$ cat src/rtl/store_buffer_unit_if.sv
// store_buffer_unit_if: store request, memory drain and load-hazard signals of the store buffer
interface store_buffer_unit_if;
  logic        st_valid;
  logic        st_ready;
  logic [1:0]  st_op;
  logic [31:0] st_addr;
  logic [31:0] st_data;
  logic        st_err;
  logic [31:0] err_addr;
  logic        dm_req;
  logic [31:0] dm_addr;
  logic [3:0]  dm_be;
  logic [31:0] dm_wdata;
  logic        dm_ack;
  logic [31:0] ld_addr;
  logic        ld_hit;
  logic        idle;
  modport master (
    output st_valid, st_op, st_addr, st_data, dm_ack, ld_addr,
    input  st_ready, st_err, err_addr, dm_req, dm_addr, dm_be, dm_wdata, ld_hit, idle
  );
  modport slave (
    input  st_valid, st_op, st_addr, st_data, dm_ack, ld_addr,
    output st_ready, st_err, err_addr, dm_req, dm_addr, dm_be, dm_wdata, ld_hit, idle
  );
endinterface

$ cat src/rtl/store_buffer_unit.sv
// store_buffer_unit: aligns sw/sh/sb into lane-enabled words, queues them in order and drains to memory
module store_buffer_unit #(
  parameter int DEPTH = 4,
  parameter int CW    = 3
) (
  input logic clk,
  input logic reset_n,
  store_buffer_unit_if.slave sb
);
  localparam int AW = $clog2(DEPTH);
  typedef enum logic {IDLE, REQ} state_t;
  state_t      state;
  logic [CW-1:0] count, cnt_nxt;
  logic [AW-1:0] rd, wr;
  logic [DEPTH-1:0] vld, hit;
  logic [29:0] ea [DEPTH];
  logic [3:0]  eb [DEPTH];
  logic [31:0] ed [DEPTH];
  logic [1:0]  a;
  logic        accept, legal, push, pop, err;
  logic [3:0]  be;
  logic [31:0] wd, err_addr;
  logic        unused_ld;
  assign a        = sb.st_addr[1:0];
  assign sb.st_ready = reset_n & (count != CW'(DEPTH));
  assign accept   = sb.st_valid & sb.st_ready;
  assign legal    = (sb.st_op == 2'b00) ? (a == 2'b00) : (sb.st_op == 2'b01) ? ~a[0] : (sb.st_op == 2'b10);
  assign push     = accept & legal;
  assign pop      = (state == REQ) & sb.dm_ack;
  assign cnt_nxt  = count + CW'(push) - CW'(pop);
  assign be       = (sb.st_op == 2'b00) ? 4'b1111 : (sb.st_op == 2'b01) ? 4'b0011 << {a[1], 1'b0} : 4'b0001 << a;
  assign wd       = (sb.st_op == 2'b00) ? sb.st_data :
                    (sb.st_op == 2'b01) ? {16'b0, sb.st_data[15:0]} << {a[1], 4'b0} :
                                          {24'b0, sb.st_data[7:0]} << {a, 3'b0};
  assign sb.dm_req   = (state == REQ);
  assign sb.dm_addr  = {ea[rd], 2'b00};
  assign sb.dm_be    = eb[rd];
  assign sb.dm_wdata = ed[rd];
  assign sb.idle     = (count == '0) & (state == IDLE);
  assign sb.st_err   = err;
  assign sb.err_addr = err_addr;
  assign sb.ld_hit   = |hit;
  assign unused_ld   = ^sb.ld_addr[1:0];
  // word-address match of the load against every queued entry, head included
  always_comb begin
    hit = '0;
    for (int i = 0; i < DEPTH; i++) hit[i] = vld[i] & (ea[i] == sb.ld_addr[31:2]);
  end
  // occupancy, pointers, drain state and the rejected-store report
  always_ff @(posedge clk) begin
    if (!reset_n) begin
      state    <= IDLE;
      count    <= '0;
      rd       <= '0;
      wr       <= '0;
      vld      <= '0;
      err      <= 1'b0;
      err_addr <= '0;
    end else begin
      count <= cnt_nxt;
      if (pop) rd <= rd + 1'b1;
      if (push) wr <= wr + 1'b1;
      if (pop) vld[rd] <= 1'b0;
      if (push) vld[wr] <= 1'b1;
      err <= accept & ~legal;
      if (accept & ~legal) err_addr <= sb.st_addr;
      state <= (state == IDLE) ? ((count != '0) ? REQ : IDLE) : ((pop & (cnt_nxt == '0)) ? IDLE : REQ);
    end
  end
  // entry payload is only meaningful while its valid bit is set, so it needs no reset
  always_ff @(posedge clk) begin
    if (push) begin
      ea[wr] <= sb.st_addr[31:2];
      eb[wr] <= be;
      ed[wr] <= wd;
    end
  end
endmodule

$ cat src/flat_wrapper.sv
// flat-port wrapper written by rule: the top's interface ports become plain ports
module store_buffer_unit_flat 
#(
  parameter int DEPTH = 4,
  parameter int CW    = 3
)
  (clk, reset_n, sb_st_valid, sb_st_op, sb_st_addr, sb_st_data, sb_dm_ack, sb_ld_addr, sb_st_ready, sb_st_err, sb_err_addr, sb_dm_req, sb_dm_addr, sb_dm_be, sb_dm_wdata, sb_ld_hit, sb_idle);
  store_buffer_unit_if sb_i ();
  input logic clk;
  input logic reset_n;
  input wire logic [$bits(sb_i.st_valid)-1:0] sb_st_valid;
  input wire logic [$bits(sb_i.st_op)-1:0] sb_st_op;
  input wire logic [$bits(sb_i.st_addr)-1:0] sb_st_addr;
  input wire logic [$bits(sb_i.st_data)-1:0] sb_st_data;
  input wire logic [$bits(sb_i.dm_ack)-1:0] sb_dm_ack;
  input wire logic [$bits(sb_i.ld_addr)-1:0] sb_ld_addr;
  output wire logic [$bits(sb_i.st_ready)-1:0] sb_st_ready;
  output wire logic [$bits(sb_i.st_err)-1:0] sb_st_err;
  output wire logic [$bits(sb_i.err_addr)-1:0] sb_err_addr;
  output wire logic [$bits(sb_i.dm_req)-1:0] sb_dm_req;
  output wire logic [$bits(sb_i.dm_addr)-1:0] sb_dm_addr;
  output wire logic [$bits(sb_i.dm_be)-1:0] sb_dm_be;
  output wire logic [$bits(sb_i.dm_wdata)-1:0] sb_dm_wdata;
  output wire logic [$bits(sb_i.ld_hit)-1:0] sb_ld_hit;
  output wire logic [$bits(sb_i.idle)-1:0] sb_idle;
  assign sb_i.st_valid = sb_st_valid;
  assign sb_i.st_op = sb_st_op;
  assign sb_i.st_addr = sb_st_addr;
  assign sb_i.st_data = sb_st_data;
  assign sb_i.dm_ack = sb_dm_ack;
  assign sb_i.ld_addr = sb_ld_addr;
  assign sb_st_ready = sb_i.st_ready;
  assign sb_st_err = sb_i.st_err;
  assign sb_err_addr = sb_i.err_addr;
  assign sb_dm_req = sb_i.dm_req;
  assign sb_dm_addr = sb_i.dm_addr;
  assign sb_dm_be = sb_i.dm_be;
  assign sb_dm_wdata = sb_i.dm_wdata;
  assign sb_ld_hit = sb_i.ld_hit;
  assign sb_idle = sb_i.idle;
  store_buffer_unit #(.DEPTH(DEPTH), .CW(CW)) u_core (.clk(clk), .reset_n(reset_n), .sb(sb_i));
endmodule
$ cat config.mk
export PLATFORM = ihp-sg13g2
export DESIGN_NAME = store_buffer_unit_flat
export DESIGN_NICKNAME = d
export VERILOG_FILES = /design/src/rtl/store_buffer_unit_if.sv /design/src/rtl/store_buffer_unit.sv /design/src/flat_wrapper.sv
export SDC_FILE = /design/constraint.sdc
export NUM_CORES = 1
export LEC_CHECK = 0
export ABC_CLOCK_PERIOD_IN_PS = 1800
export BUFFER_PORTS_ARGS = -buffer_cell sg13g2_buf_2
export CAP_MARGIN = 0
export CELL_PAD_IN_SITES_DETAIL_PLACEMENT = 0
export CELL_PAD_IN_SITES_GLOBAL_PLACEMENT = 1
export CORE_MARGIN = 20
export CORE_UTILIZATION = 52
export DETAILED_ROUTE_END_ITERATION = 7
export HOLD_SLACK_MARGIN = 0.02
export PLACE_DENSITY = 0.84
export SLEW_MARGIN = 5
export SYNTH_ARGS = -nofsm -noshare
export SYNTH_HDL_FRONTEND = slang
export SYNTH_SLANG_ARGS = --single-unit
$ cat constraint.sdc
create_clock -name clk -period 1.8 [get_ports clk]
set_clock_uncertainty 0.1 [all_clocks]
set_input_delay 0.18 -clock clk [delete_from_list [all_inputs] [get_ports clk]]
set_output_delay 0.18 -clock clk [all_outputs]
set_load 0.01 [all_outputs]
==> reports/qor.csv, run 1 <==
stage;metric;value;unit
cts;Num Clock Sinks;311;
power_and_ir_drop;Int Pwr;15.6;mW
cells_and_area;commonest non-fill, non-tap cell in the layout;tiehi;
sta;Max Slew Vio Count;0;
logic_synthesis;sequential area share after synthesis;54.7;%
sta;slew at the pin closest to its max-slew limit;365;ps
sta;Tcrit/Tclk final;99.8;%
power_and_ir_drop;sequential power share;56.1;%
place;HPWL reported at the end of detailed placement;48100;um
worst_setup_path;CP Data Required Time;1520;ps
worst_setup_path;CP Launch Type;register;
cts;clk root buf;buf_8;
cts;# H-tree levels;3;
worst_setup_path;Setup crit end kind;output pin;
global_routing;GRT Metal2 Usage;27.3;%
sta;post-route minimum period;1800;ps
global_routing;number of global-route vias before repair;11700;
power_and_ir_drop;Power Density;560;nW/um2
sta;max-fanout violation count;0;
drt;DR vias/cell;5.83;
cts;cts bufs inserted;48;
cts;clock buffer depth;3;
run_status;status;completed;
global_routing;GRT Total Usage;10.6;%
logic_synthesis;Syn Std Cell Area;27900;um2
power_and_ir_drop;Clock power frac;29.0;%
sta;RSZ-0062 raised after global routing;true;
power_and_ir_drop;Pleak;1350;nW
cells_and_area;most frequent cells in the layout;tiehi, dfrbpq_1, buf_2;
logic_synthesis;Synth cell types;32;
global_routing;busiest grt layer;Metal2;
worst_setup_path;Setup CP Type;reg -> out;
floorplan;die area;73700;um2
global_routing;GR Layer Usage Metal4;0.300;%
global_routing;initial antenna violation count;0;
place;port bufs;202;
floorplan;Initial Util;53.2;%
cells_and_area;Util after Layout;65.6;%
cts;clock latency at the later pin of the worst-skew pair;310;ps
sta;Setup-failing EPs final;0;
sta;Worst Setup Slack, final;3.16;ps
worst_setup_path;worst path arrival time;1520;ps
cts;Post-CTS Setup Bufs;0;
drt;DRC;0;
cts;clock slew at reported path FFs;30;ps
drt;Post-DRT Antenna Nets;0;
logic_synthesis;Yosys reg bits;311;
global_routing;largest net degree at the start of global routing;9;
global_routing;first-pass GRT wire length;89000;um
cells_and_area;antenna fix cells;0;
drt;routed len/inst;31.8;um
power_and_ir_drop;VDD IR max;12.3;mV
logic_synthesis;number of synthesis warnings;1;
cts;CTS tree;built;
drt;DR vias;11100;
flow_run;max-capacitance violation count;0;
global_routing;GR Metal3 Demand/Resource;16.1;%
global_routing;total grt overflow;0;
floorplan;Die Width;271;um
drt;Initial DRT Pass Iterations;5;
power_and_ir_drop;Logic pwr share;15.0;%
power_and_ir_drop;sw frac;19.1;%
place;DP Worst Slack;182;ps
floorplan;Core Rows;60;
drt;WL final;60400;um
logic_synthesis;Avg Cell Area, Syn;22.0;um2
place;Placer Congestion;0.550;
cells_and_area;final net count;2004;
floorplan;Die H;271;um
logic_synthesis;Cells after Synth;1267;
sta;final hold viol count;0;
floorplan;core region area;52400;um2
floorplan;tap cells;0;
cells_and_area;Area growth syn-to-layout;23.4;%
floorplan;# IOs;207;
drt;Initial DRC Count;556;
cells_and_area;share of post-route cells with drive strength above 1;15.6;%
sta;slew margin rel.;85.4;%
worst_setup_path;crit path max fanout;3;
worst_hold_path;Hold Path Class;in -> reg;
power_and_ir_drop;Psw;3.68;mW
cells_and_area;fill cell count;2458;
sta;highest clock rate;0.557;GHz
cells in the mapped netlist, drive strengths merged:
master / instances / area [um2]
dfrbpq: 311 / 15200
nand2: 197 / 1430
o21ai: 147 / 1330
mux2: 128 / 2320
buf: 101 / 1350
xnor2: 79 / 1150
mux4: 66 / 2510
a21oi: 47 / 437
xor2: 44 / 639
nand3: 35 / 318
nand4: 29 / 316
a22oi: 18 / 195
nor4: 17 / 185
nor2: 12 / 98.0
nor2b: 9 / 81.6
a21o: 7 / 90.7
inv: 7 / 38.1
and2: 4 / 36.3
nand2b: 3 / 27.2
or2: 2 / 18.1
and4: 1 / 14.5
nor3: 1 / 9.07
tiehi: 1 / 7.26
tielo: 1 / 7.26
what timing repair did:
item,in CTS,in global routing
hold endpoints to repair,150,0
pin swaps,3,5
endpoints found under the setup margin,1,8
gates resized for setup,3,2
hold buffers,32,0
cloned,0,0
cell type report:
class                   count  area, um2  share of cell area (%)
tie cells                 313       2270                    6.61
multi-input cells         846      11200                    32.7
clock inverters             1       5.44                  0.0158
inverters                   7       38.1                   0.111
clock buffers              49       2030                    5.90
repair buffers            375       3560                    10.3
flip-flops and latches    311      15200                    44.3
metal layers:
metal	routed length, um	part of all wire (%)
Metal4	1410	2.3
Metal5	0	0
Metal2	33200	55
Metal3	25800	43
final timing paths:
| kind | startpoint | endpoint | slack (ps) | depth (start not counted) |
|---|---|---|---|---|
| max | u_core.ea[0][10]$_DFFE_PP_ | sb_ld_hit | 3 | 6 |
| min | sb_st_data[5] | u_core.ed[3][5]$_DFFE_PP_ | 60 | 3 |
| max reg2reg | u_core.count[0]$_SDFF_PN0_ | u_core.ed[0][22]$_DFFE_PP_ | 280 | 7 |
| min reg2reg | u_core.ed[2][12]$_DFFE_PP_ | u_core.ed[2][12]$_DFFE_PP_ | 180 | 2 |
kinds of logic after synthesis:
| logic type | after synthesis | share of synthesized area, % |
|---|---|---|
| AO/OA/AOI/OAI | 219 | 7.38 |
| XOR/XNOR | 123 | 6.41 |
| buffers and inverters | 108 | 4.99 |
| flip-flops | 311 | 54.7 |
| multiplexers | 194 | 17.4 |
| other | 2 | 0.0521 |
| AND/OR/NAND/NOR | 310 | 9.11 |
registers in the layout (all words and copies together), names as in the netlist, named ones only:
signal,flops
u_core.wr,2
u_core.rd,2
u_core.sb.st_err,1
u_core.sb.dm_req,1
u_core.eb,16
u_core.ea,120
u_core.count,3
u_core.ed,128
u_core.sb.err_addr,32
u_core.vld,4
worst max-delay path, stage by stage, from the launching register on:
cell,delay [ps]
dfrbpq_1,210
xnor2_1,160
nand4_1,270
nor4_2,230
nand4_1,140
nand4_1,100
buf_2,110
power by group through the flow:
stage	combinational (mW)	clock [mW]	sequential, mW
2_1_floorplan	1.86	0	10.7
3_3_place_gp	2.81	0	10.8
3_5_place_dp	2.84	0	10.9
4_1_cts	2.90	5.61	10.8
5_1_grt	3.11	5.85	10.9
6_report	2.88	5.57	10.8
through the flow:
step	power [mW]	instances	setup TNS, ps	hold slack [ps]	instance area [um2]
6_report	19.2	1902	0	60.6	34400
2_1_floorplan	12.6	1578	0	162	30100
3_5_place_dp	13.7	1820	0	175	31800
4_1_cts	19.3	1902	0	30.2	34400
5_1_grt	19.8	1902	-90.8	39.5	34400
3_3_place_gp	13.7	1820	0	171	31800
No activity file was read; power rests on OpenSTA's default activity.
==> run 2: changes to the inputs <==
ABC_AREA = 1   (was unset)
CORE_UTILIZATION = 50   (was 52)
SLEW_MARGIN = 20   (was 5)
==> run 2 against run 1 <==
Net effect:
- critical path depth is 3 higher
- via count is 29% higher
- sequential share of layout area is 1.5 points lower
- sequential power is 10% higher
- final cell count is 28% higher
- largest power group unchanged
==> reports/qor.csv, run 2 <==
stage;metric;value;unit;change
cells_and_area;most frequent cells in the layout;tiehi, dfrbpq_1, nand2_1;;
logic_synthesis;Commonest cells post-synth;dfrbpq_1, nand2_1, a21oi_1, nor2_1, o21ai_1;;
worst_setup_path;critical path cell sequence;inv_1 -> a22oi_1 -> nand4_1 -> nor2_1 -> nand2_1 -> nor2_1 -> nor2_1 -> nand2_1 -> buf_2;;
cells_and_area;Non-Filler Instances;2428;;+28%
run_status;status;completed;;
sta;final hold viol count;0;;unchanged
global_routing;number of global-route vias before repair;14400;;+22%
logic_synthesis;Yosys top cell area share;53.2;%;-1.5 points
drt;Initial DRT Pass Iterations;4;;-1
sta;slew margin rel.;87.1;%;+1.6 points
logic_synthesis;Cells after Synth;1772;;+40%
drt;routed len/inst;30.1;um;-5.1%
floorplan;# IOs;207;;unchanged
power_and_ir_drop;Pleak;1460;nW;+8.0%
drt;DRC;0;;unchanged
cts;clk root buf;buf_8;;
sta;Setup-failing EPs final;0;;unchanged
cts;clock buffer depth;3;;unchanged
global_routing;GRT Total Usage;12.0;%;+1.3 points
worst_setup_path;crit path max fanout;4;;+1
logic_synthesis;ys flop type;dfrbpq_1;;
global_routing;largest net degree at the start of global routing;9;;unchanged
drt;Metal3 wire len;36300;um;+41%
sta;Max Slew Vio Count;0;;unchanged
worst_setup_path;CP Data Required Time;1520;ps;about the same
logic_synthesis;sequential area share after synthesis;53.2;%;-1.5 points
worst_setup_path;Setup crit end kind;output pin;;
global_routing;total grt overflow;0;;unchanged
drt;DR vias/cell;5.89;;+1.1%
flow_run;max-capacitance violation count;0;;unchanged
worst_setup_path;Buf/Inv on CP;2;;+1
global_routing;first-pass GRT wire length;106000;um;+19%
sta;post-route minimum period;1680;ps;-113 ps
place;DP Worst Slack;80.4;ps;-102 ps
cts;CTS tree;built;;
drt;Metal2 WL;33200;um;about the same
cells_and_area;Largest regs;u_core.ed x128, u_core.ea x120, u_core.sb.err_addr x32;;
cts;Num Clock Sinks;311;;unchanged
cells_and_area;fill cell count;2922;;+19%
logic_synthesis;Yosys reg bits;311;;unchanged
floorplan;core region area;56000;um2;+7.0%
place;Placed Area;33000;um2;+3.9%
cells_and_area;antenna fix cells;0;;unchanged
cells_and_area;max reg flops;128;;unchanged
place;placed cells;2350;;+29%
drt;DR vias;14300;;+29%
power_and_ir_drop;Power Density;600;nW/um2;+7.1%
floorplan;Die H;279;um;+2.9%
worst_setup_path;Setup CP Type;reg -> out;;
cells_and_area;share of post-route cells with drive strength above 1;13.3;%;-2.3 points
logic_synthesis;top cells by area, synth;dfrbpq_1, a21oi_1, nand2_1;;
drt;WL final;73200;um;+21%
place;port bufs;202;;unchanged
worst_hold_path;Hold Path Class;in -> reg;;
sta;Tcrit/Tclk final;93.5;%;-6.3 points
sta;RSZ-0062 raised after global routing;true;;
drt;Initial DRC Count;802;;+44%
floorplan;tap cells;0;;unchanged
cts;cts bufs inserted;48;;unchanged
power_and_ir_drop;VDD IR max;11.1;mV;-9.8%
cells_and_area;Util after Layout;63.5;%;-2.1 points
logic_synthesis;Avg Cell Area, Syn;16.2;um2;-27%
sta;Worst Setup Slack, final;117;ps;+113 ps
cells_and_area;cell area after layout;35600;um2;+3.5%
worst_setup_path;Crit path largest cell delay;270;ps;about the same
worst_setup_path;CP Launch Type;register;;
place;Placer Congestion;0.571;;+3.8%
cells_and_area;commonest non-fill, non-tap cell in the layout;tiehi;;
sta;highest clock rate;0.594;GHz;+6.7%
floorplan;Core Rows;62;;+3.3%
cts;clock latency at the later pin of the worst-skew pair;320;ps;about the same
logic_synthesis;number of synthesis warnings;1;;unchanged
place;HPWL reported at the end of detailed placement;59300;um;+23%
cells_and_area;Most flops, register;u_core.ed;;
logic_synthesis;Synth cell types;29;;-9.4%
logic_synthesis;most common cell in the netlist;dfrbpq_1;;
cts;clock slew at reported path FFs;30;ps;about the same
worst_setup_path;slowest CP cell;dfrbpq_1;;
cells_and_area;Area growth syn-to-layout;24.3;%;
drt;Post-DRT Antenna Nets;0;;unchanged
drt;routed wl Metal4;3550;um;+150%
logic_synthesis;Syn Std Cell Area;28600;um2;+2.8%
power_and_ir_drop;total power;21.3;mW;+11%
global_routing;initial antenna violation count;0;;unchanged
floorplan;die area;78000;um2;+5.8%
worst_setup_path;worst path arrival time;1400;ps;-120 ps
cts;# H-tree levels;3;;unchanged
sta;Setup TNS Final;0;ps;unchanged
floorplan;Initial Util;51.1;%;-2.1 points
sta;max-fanout violation count;0;;unchanged
worst_setup_path;Largest delay share family, worst path;simple AND/OR/NAND/NOR gates;;
floorplan;Die Width;279;um;+2.9%
worst_setup_path;most used cell, CP;nor2_1;;
sta;Min Hold Slack;36.3;ps;-24.4 ps
logic_synthesis;area leader, netlist;dfrbpq_1;;
sta;slew at the pin closest to its max-slew limit;324;ps;-40.8 ps
cells_and_area;final net count;2530;;+26%
run 2: cell types whose count changed after synthesis, moves of 19 or more:
cell     before  now
a21oi_1      45  238
nor2_1        9  167
inv_1         7  139
a22oi_1      18  147
nand2_1     196  295
mux4_1       66    0
xnor2_1      79   21
xor2_1       44    7
buf_1        34   62
mux2_1      128  100
buf_4        34   12
nand3_1      35   16
run 2: worst paths after layout:
check                                  start                         end  slack [ps]  cells past startpoint
setup / recovery   u_core.ea[3][1]$_DFFE_PP_                   sb_ld_hit         120                      9
hold / removal                sb_st_addr[20]  u_core.ea[1][18]$_DFFE_PP_          40                      3
setup reg to reg  u_core.count[0]$_SDFF_PN0_   u_core.ea[0][8]$_DFFE_PP_         180                      9
hold reg to reg   u_core.ed[3][31]$_DFFE_PP_  u_core.ed[3][31]$_DFFE_PP_         190                      2
run 2: repair_timing:
item | in CTS | in global routing
hold buffers | 25 | 0
setup endpoints to repair | 25 | 83
pin swaps | 0 | 2
resized for setup | 13 | 17
hold endpoints to repair | 77 | 0
setup buffers | 0 | 3
run 2: kinds of logic (layout without fill, tap and decap cells):
kind of cell,Yosys count,in the layout,share of synthesized area (%)
flops,311,311,53.2
xor+xnor,28,28,1.42
buf+inv,258,603,6.74
compound gates,548,548,18.3
other cells,2,313,0.0507
mux,100,100,6.34
simple gates,525,525,13.9
run 2: layout make-up:
cell class	count	area, um2	area share [%]
clock buffer	49	2030	5.70
clock inverter	1	5.44	0.0153
inverter	144	804	2.26
multi-input combinational	1201	11500	32.2
sequential	311	15200	42.8
tie	313	2270	6.39
timing repair buffer	409	3770	10.6
run 2: report_power, final:
group | internal, mW | switching (mW) | total [mW]
combinational | 1.63 | 2.22 | 3.85
sequential | 11.1 | 0.761 | 11.9
clock | 3.59 | 2.03 | 5.62
run 2: per-layer routing:
| metal | up-vias | share of wire, % | global-route usage [%] |
|---|---|---|---|
| Metal1 | 7293 | - | - |
| Metal4 | 14 | 4.9 | 0.519 |
| Metal3 | 486 | 50 | 21.7 |
| Metal5 | - | 0.17 | 0 |
| Metal2 | 6504 | 45 | 26.0 |
run 2: worst reg2reg max path, delay by kind of cell, from the launching register on:
family	cells	stage delay, ps
buffers and inverters	4	560
AND/OR/NAND/NOR	4	550
flip-flops	1	230
AO/OA/AOI/OAI	1	60
==> run 3: changes to the inputs <==
ABC_CLOCK_PERIOD_IN_PS = 2000   (was 1800)
CORE_MARGIN = 24   (was 20)
clock period = 2 ns   (was 1.8 ns; I/O delays follow)
==> run 3 against run 2 <==
Net effect:
- sequential power is 10% lower
- hold slack better by 8.6 ps
- utilization is 0.34 points lower
- die area is 5.8% higher
- clock-buffer cell count stayed put
- via count is 0.46% lower
- largest power group unchanged
- sequential share of layout area is 0.22 points higher
- final area is 0.53% lower
- critical path depth is 2 lower
- register-to-register slack better by 110 ps
- wire length is 1.7% higher
- worst setup slack better by 50 ps
==> reports/qor.csv, run 3 (same netlist as run 2, synthesis figures left out) <==
stage;metric;value;unit;change
power_and_ir_drop;Power Density;543;nW/um2;-9.5%
sta;RSZ-0062 raised after global routing;false;;
worst_setup_path;crit path max fanout;8;;+4
global_routing;first-pass GRT wire length;109000;um;+2.7%
drt;Initial DRC Count;877;;+9.4%
sta;max-fanout violation count;0;;unchanged
sta;Tcrit/Tclk final;91.7;%;
cts;clock buffer depth;3;;unchanged
cells_and_area;share of post-route cells with drive strength above 1;12.0;%;-1.2 points
worst_setup_path;worst path arrival time;1530;ps;+130 ps
cells_and_area;fill cell count;2930;;+0.27%
global_routing;initial antenna violation count;0;;unchanged
cts;clock latency at the later pin of the worst-skew pair;310;ps;about the same
cts;# H-tree levels;3;;unchanged
worst_setup_path;Setup crit end kind;output pin;;
cts;clk root buf;buf_8;;
cells_and_area;cell area after layout;35400;um2;-0.53%
cts;clock slew at reported path FFs;30;ps;about the same
sta;Worst Setup Slack, final;166;ps;+49.7 ps
floorplan;Die Width;287;um;+2.9%
global_routing;GRT Total Usage;11.6;%;-0.35 points
cts;Num Clock Sinks;311;;unchanged
place;Placer Congestion;0.548;;-3.9%
floorplan;core region area;56000;um2;unchanged
cells_and_area;max reg flops;128;;unchanged
worst_setup_path;Setup CP Type;reg -> out;;
flow_run;max-capacitance violation count;0;;unchanged
sta;slew margin rel.;87.6;%;+0.53 points
worst_setup_path;CP Launch Type;register;;
cts;CTS tree;built;;
floorplan;Initial Util;51.1;%;unchanged
drt;Post-DRT Antenna Nets;0;;unchanged
drt;DR vias;14200;;-0.46%
global_routing;largest net degree at the start of global routing;9;;unchanged
drt;DR vias/cell;5.89;;about the same
floorplan;Core Rows;62;;unchanged
power_and_ir_drop;VDD IR max;10.2;mV;-8.0%
sta;post-route minimum period;1830;ps;
sta;Setup TNS Final;0;ps;unchanged
drt;WL final;74400;um;+1.7%
floorplan;Die H;287;um;+2.9%
place;DP Worst Slack;224;ps;+143 ps
sta;highest clock rate;0.545;GHz;
floorplan;# IOs;207;;unchanged
global_routing;number of global-route vias before repair;14600;;+1.9%
place;port bufs;202;;unchanged
global_routing;total grt overflow;0;;unchanged
sta;final hold viol count;0;;unchanged
cts;cts bufs inserted;48;;unchanged
cells_and_area;antenna fix cells;0;;unchanged
cells_and_area;Most flops, register;u_core.ed;;
worst_hold_path;Hold Path Class;in -> reg;;
cells_and_area;Largest regs;u_core.ed x128, u_core.ea x120, u_core.sb.err_addr x32;;
drt;Initial DRT Pass Iterations;5;;+1
sta;Setup-failing EPs final;0;;unchanged
place;Placed Area;33000;um2;-0.16%
worst_setup_path;CP Data Required Time;1700;ps;+180 ps
floorplan;tap cells;0;;unchanged
drt;DRC;0;;unchanged
floorplan;die area;82500;um2;+5.8%
sta;slew at the pin closest to its max-slew limit;311;ps;-13.3 ps
run_status;status;completed;;
cells_and_area;final net count;2519;;-0.43%
cells_and_area;Area growth syn-to-layout;23.6;%;
drt;routed len/inst;30.8;um;+2.2%
cells_and_area;most frequent cells in the layout;dfrbpq_1, tiehi, nand2_1;;
place;HPWL reported at the end of detailed placement;60900;um;+2.6%
power_and_ir_drop;Pleak;1470;nW;+0.83%
sta;Max Slew Vio Count;0;;unchanged
run 3: changes by cell type in the layout (fill, tap and decap cells not counted), sizes merged:
cell,before,now
dlygate4sd3,25,21
buf,433,426
run 3: final cells by class:
type / instances / area [um2] / share of cell area (%)
Clock buffer: 49 / 2030 / 5.73
Clock inverter: 1 / 5.44 / 0.0154
Inverter: 144 / 797 / 2.25
Multi-Input combinational cell: 1201 / 11400 / 32.3
Sequential cell: 311 / 15200 / 43.1
Tie cell: 313 / 2270 / 6.42
Timing Repair Buffer: 398 / 3610 / 10.2
run 3: final timing paths:
kind | start | slack, ps | to | depth (start not counted)
max | register | 170 | sb_dm_addr[9] | 7
min | sb_st_addr[3] | 40 | u_core.ea[0][1]$_DFFE_PP_ | 3
max reg2reg | u_core.count[0]$_SDFF_PN0_ | 290 | u_core.ea[0][27]$_DFFE_PP_ | 9
min reg2reg | u_core.ed[2][22]$_DFFE_PP_ | 190 | u_core.ed[2][22]$_DFFE_PP_ | 2
run 3: worst max-delay path: stages (launching register included):
cell and delay (ps):
dfrbpq_1 200, inv_1 210, buf_2 190, buf_2 140
buf_1 130, nand2_1 90, a22oi_1 120, buf_2 120
run 3: power breakdown:
part           switching [mW]  total [mW]  internal, mW
clock                    1.84        5.06          3.23
sequential              0.673        10.7          10.0
combinational            2.03        3.48          1.46
total                    4.54        19.2          14.7
run 3: repair_timing:
| item | 4_1_cts | 5_1_grt |
|---|---|---|
| endpoints found under the setup margin | 0 | 16 |
| hold endpoints to repair | 31 | 0 |
| resized for setup | 0 | 3 |
| hold buffers | 21 | 0 |
| setup buffers | 0 | 2 |
run 3: per-stage QoR:
step           cells  util [%]  hold WS, ps  power (mW)
4_1_cts         2415      63.1         22.2        19.2
6_report        2417      63.2         44.9        19.2
2_1_floorplan   2083         -          168        12.4
3_3_place_gp    2344      58.9          179        14.1
5_1_grt         2417      63.2         28.6        19.9
3_5_place_dp    2344      58.9          183        14.2
run 3: per-layer routing:
metal | GRT usage, % | up-vias | wire length (um) | share of wire (%)
Metal5 | 0 | - | 149 | 0.20
Metal4 | 0.219 | 13 | 3030 | 4.1
Metal3 | 20.9 | 449 | 36500 | 49
Metal2 | 25.7 | 6479 | 34700 | 47
Metal1 | - | 7290 | - | -
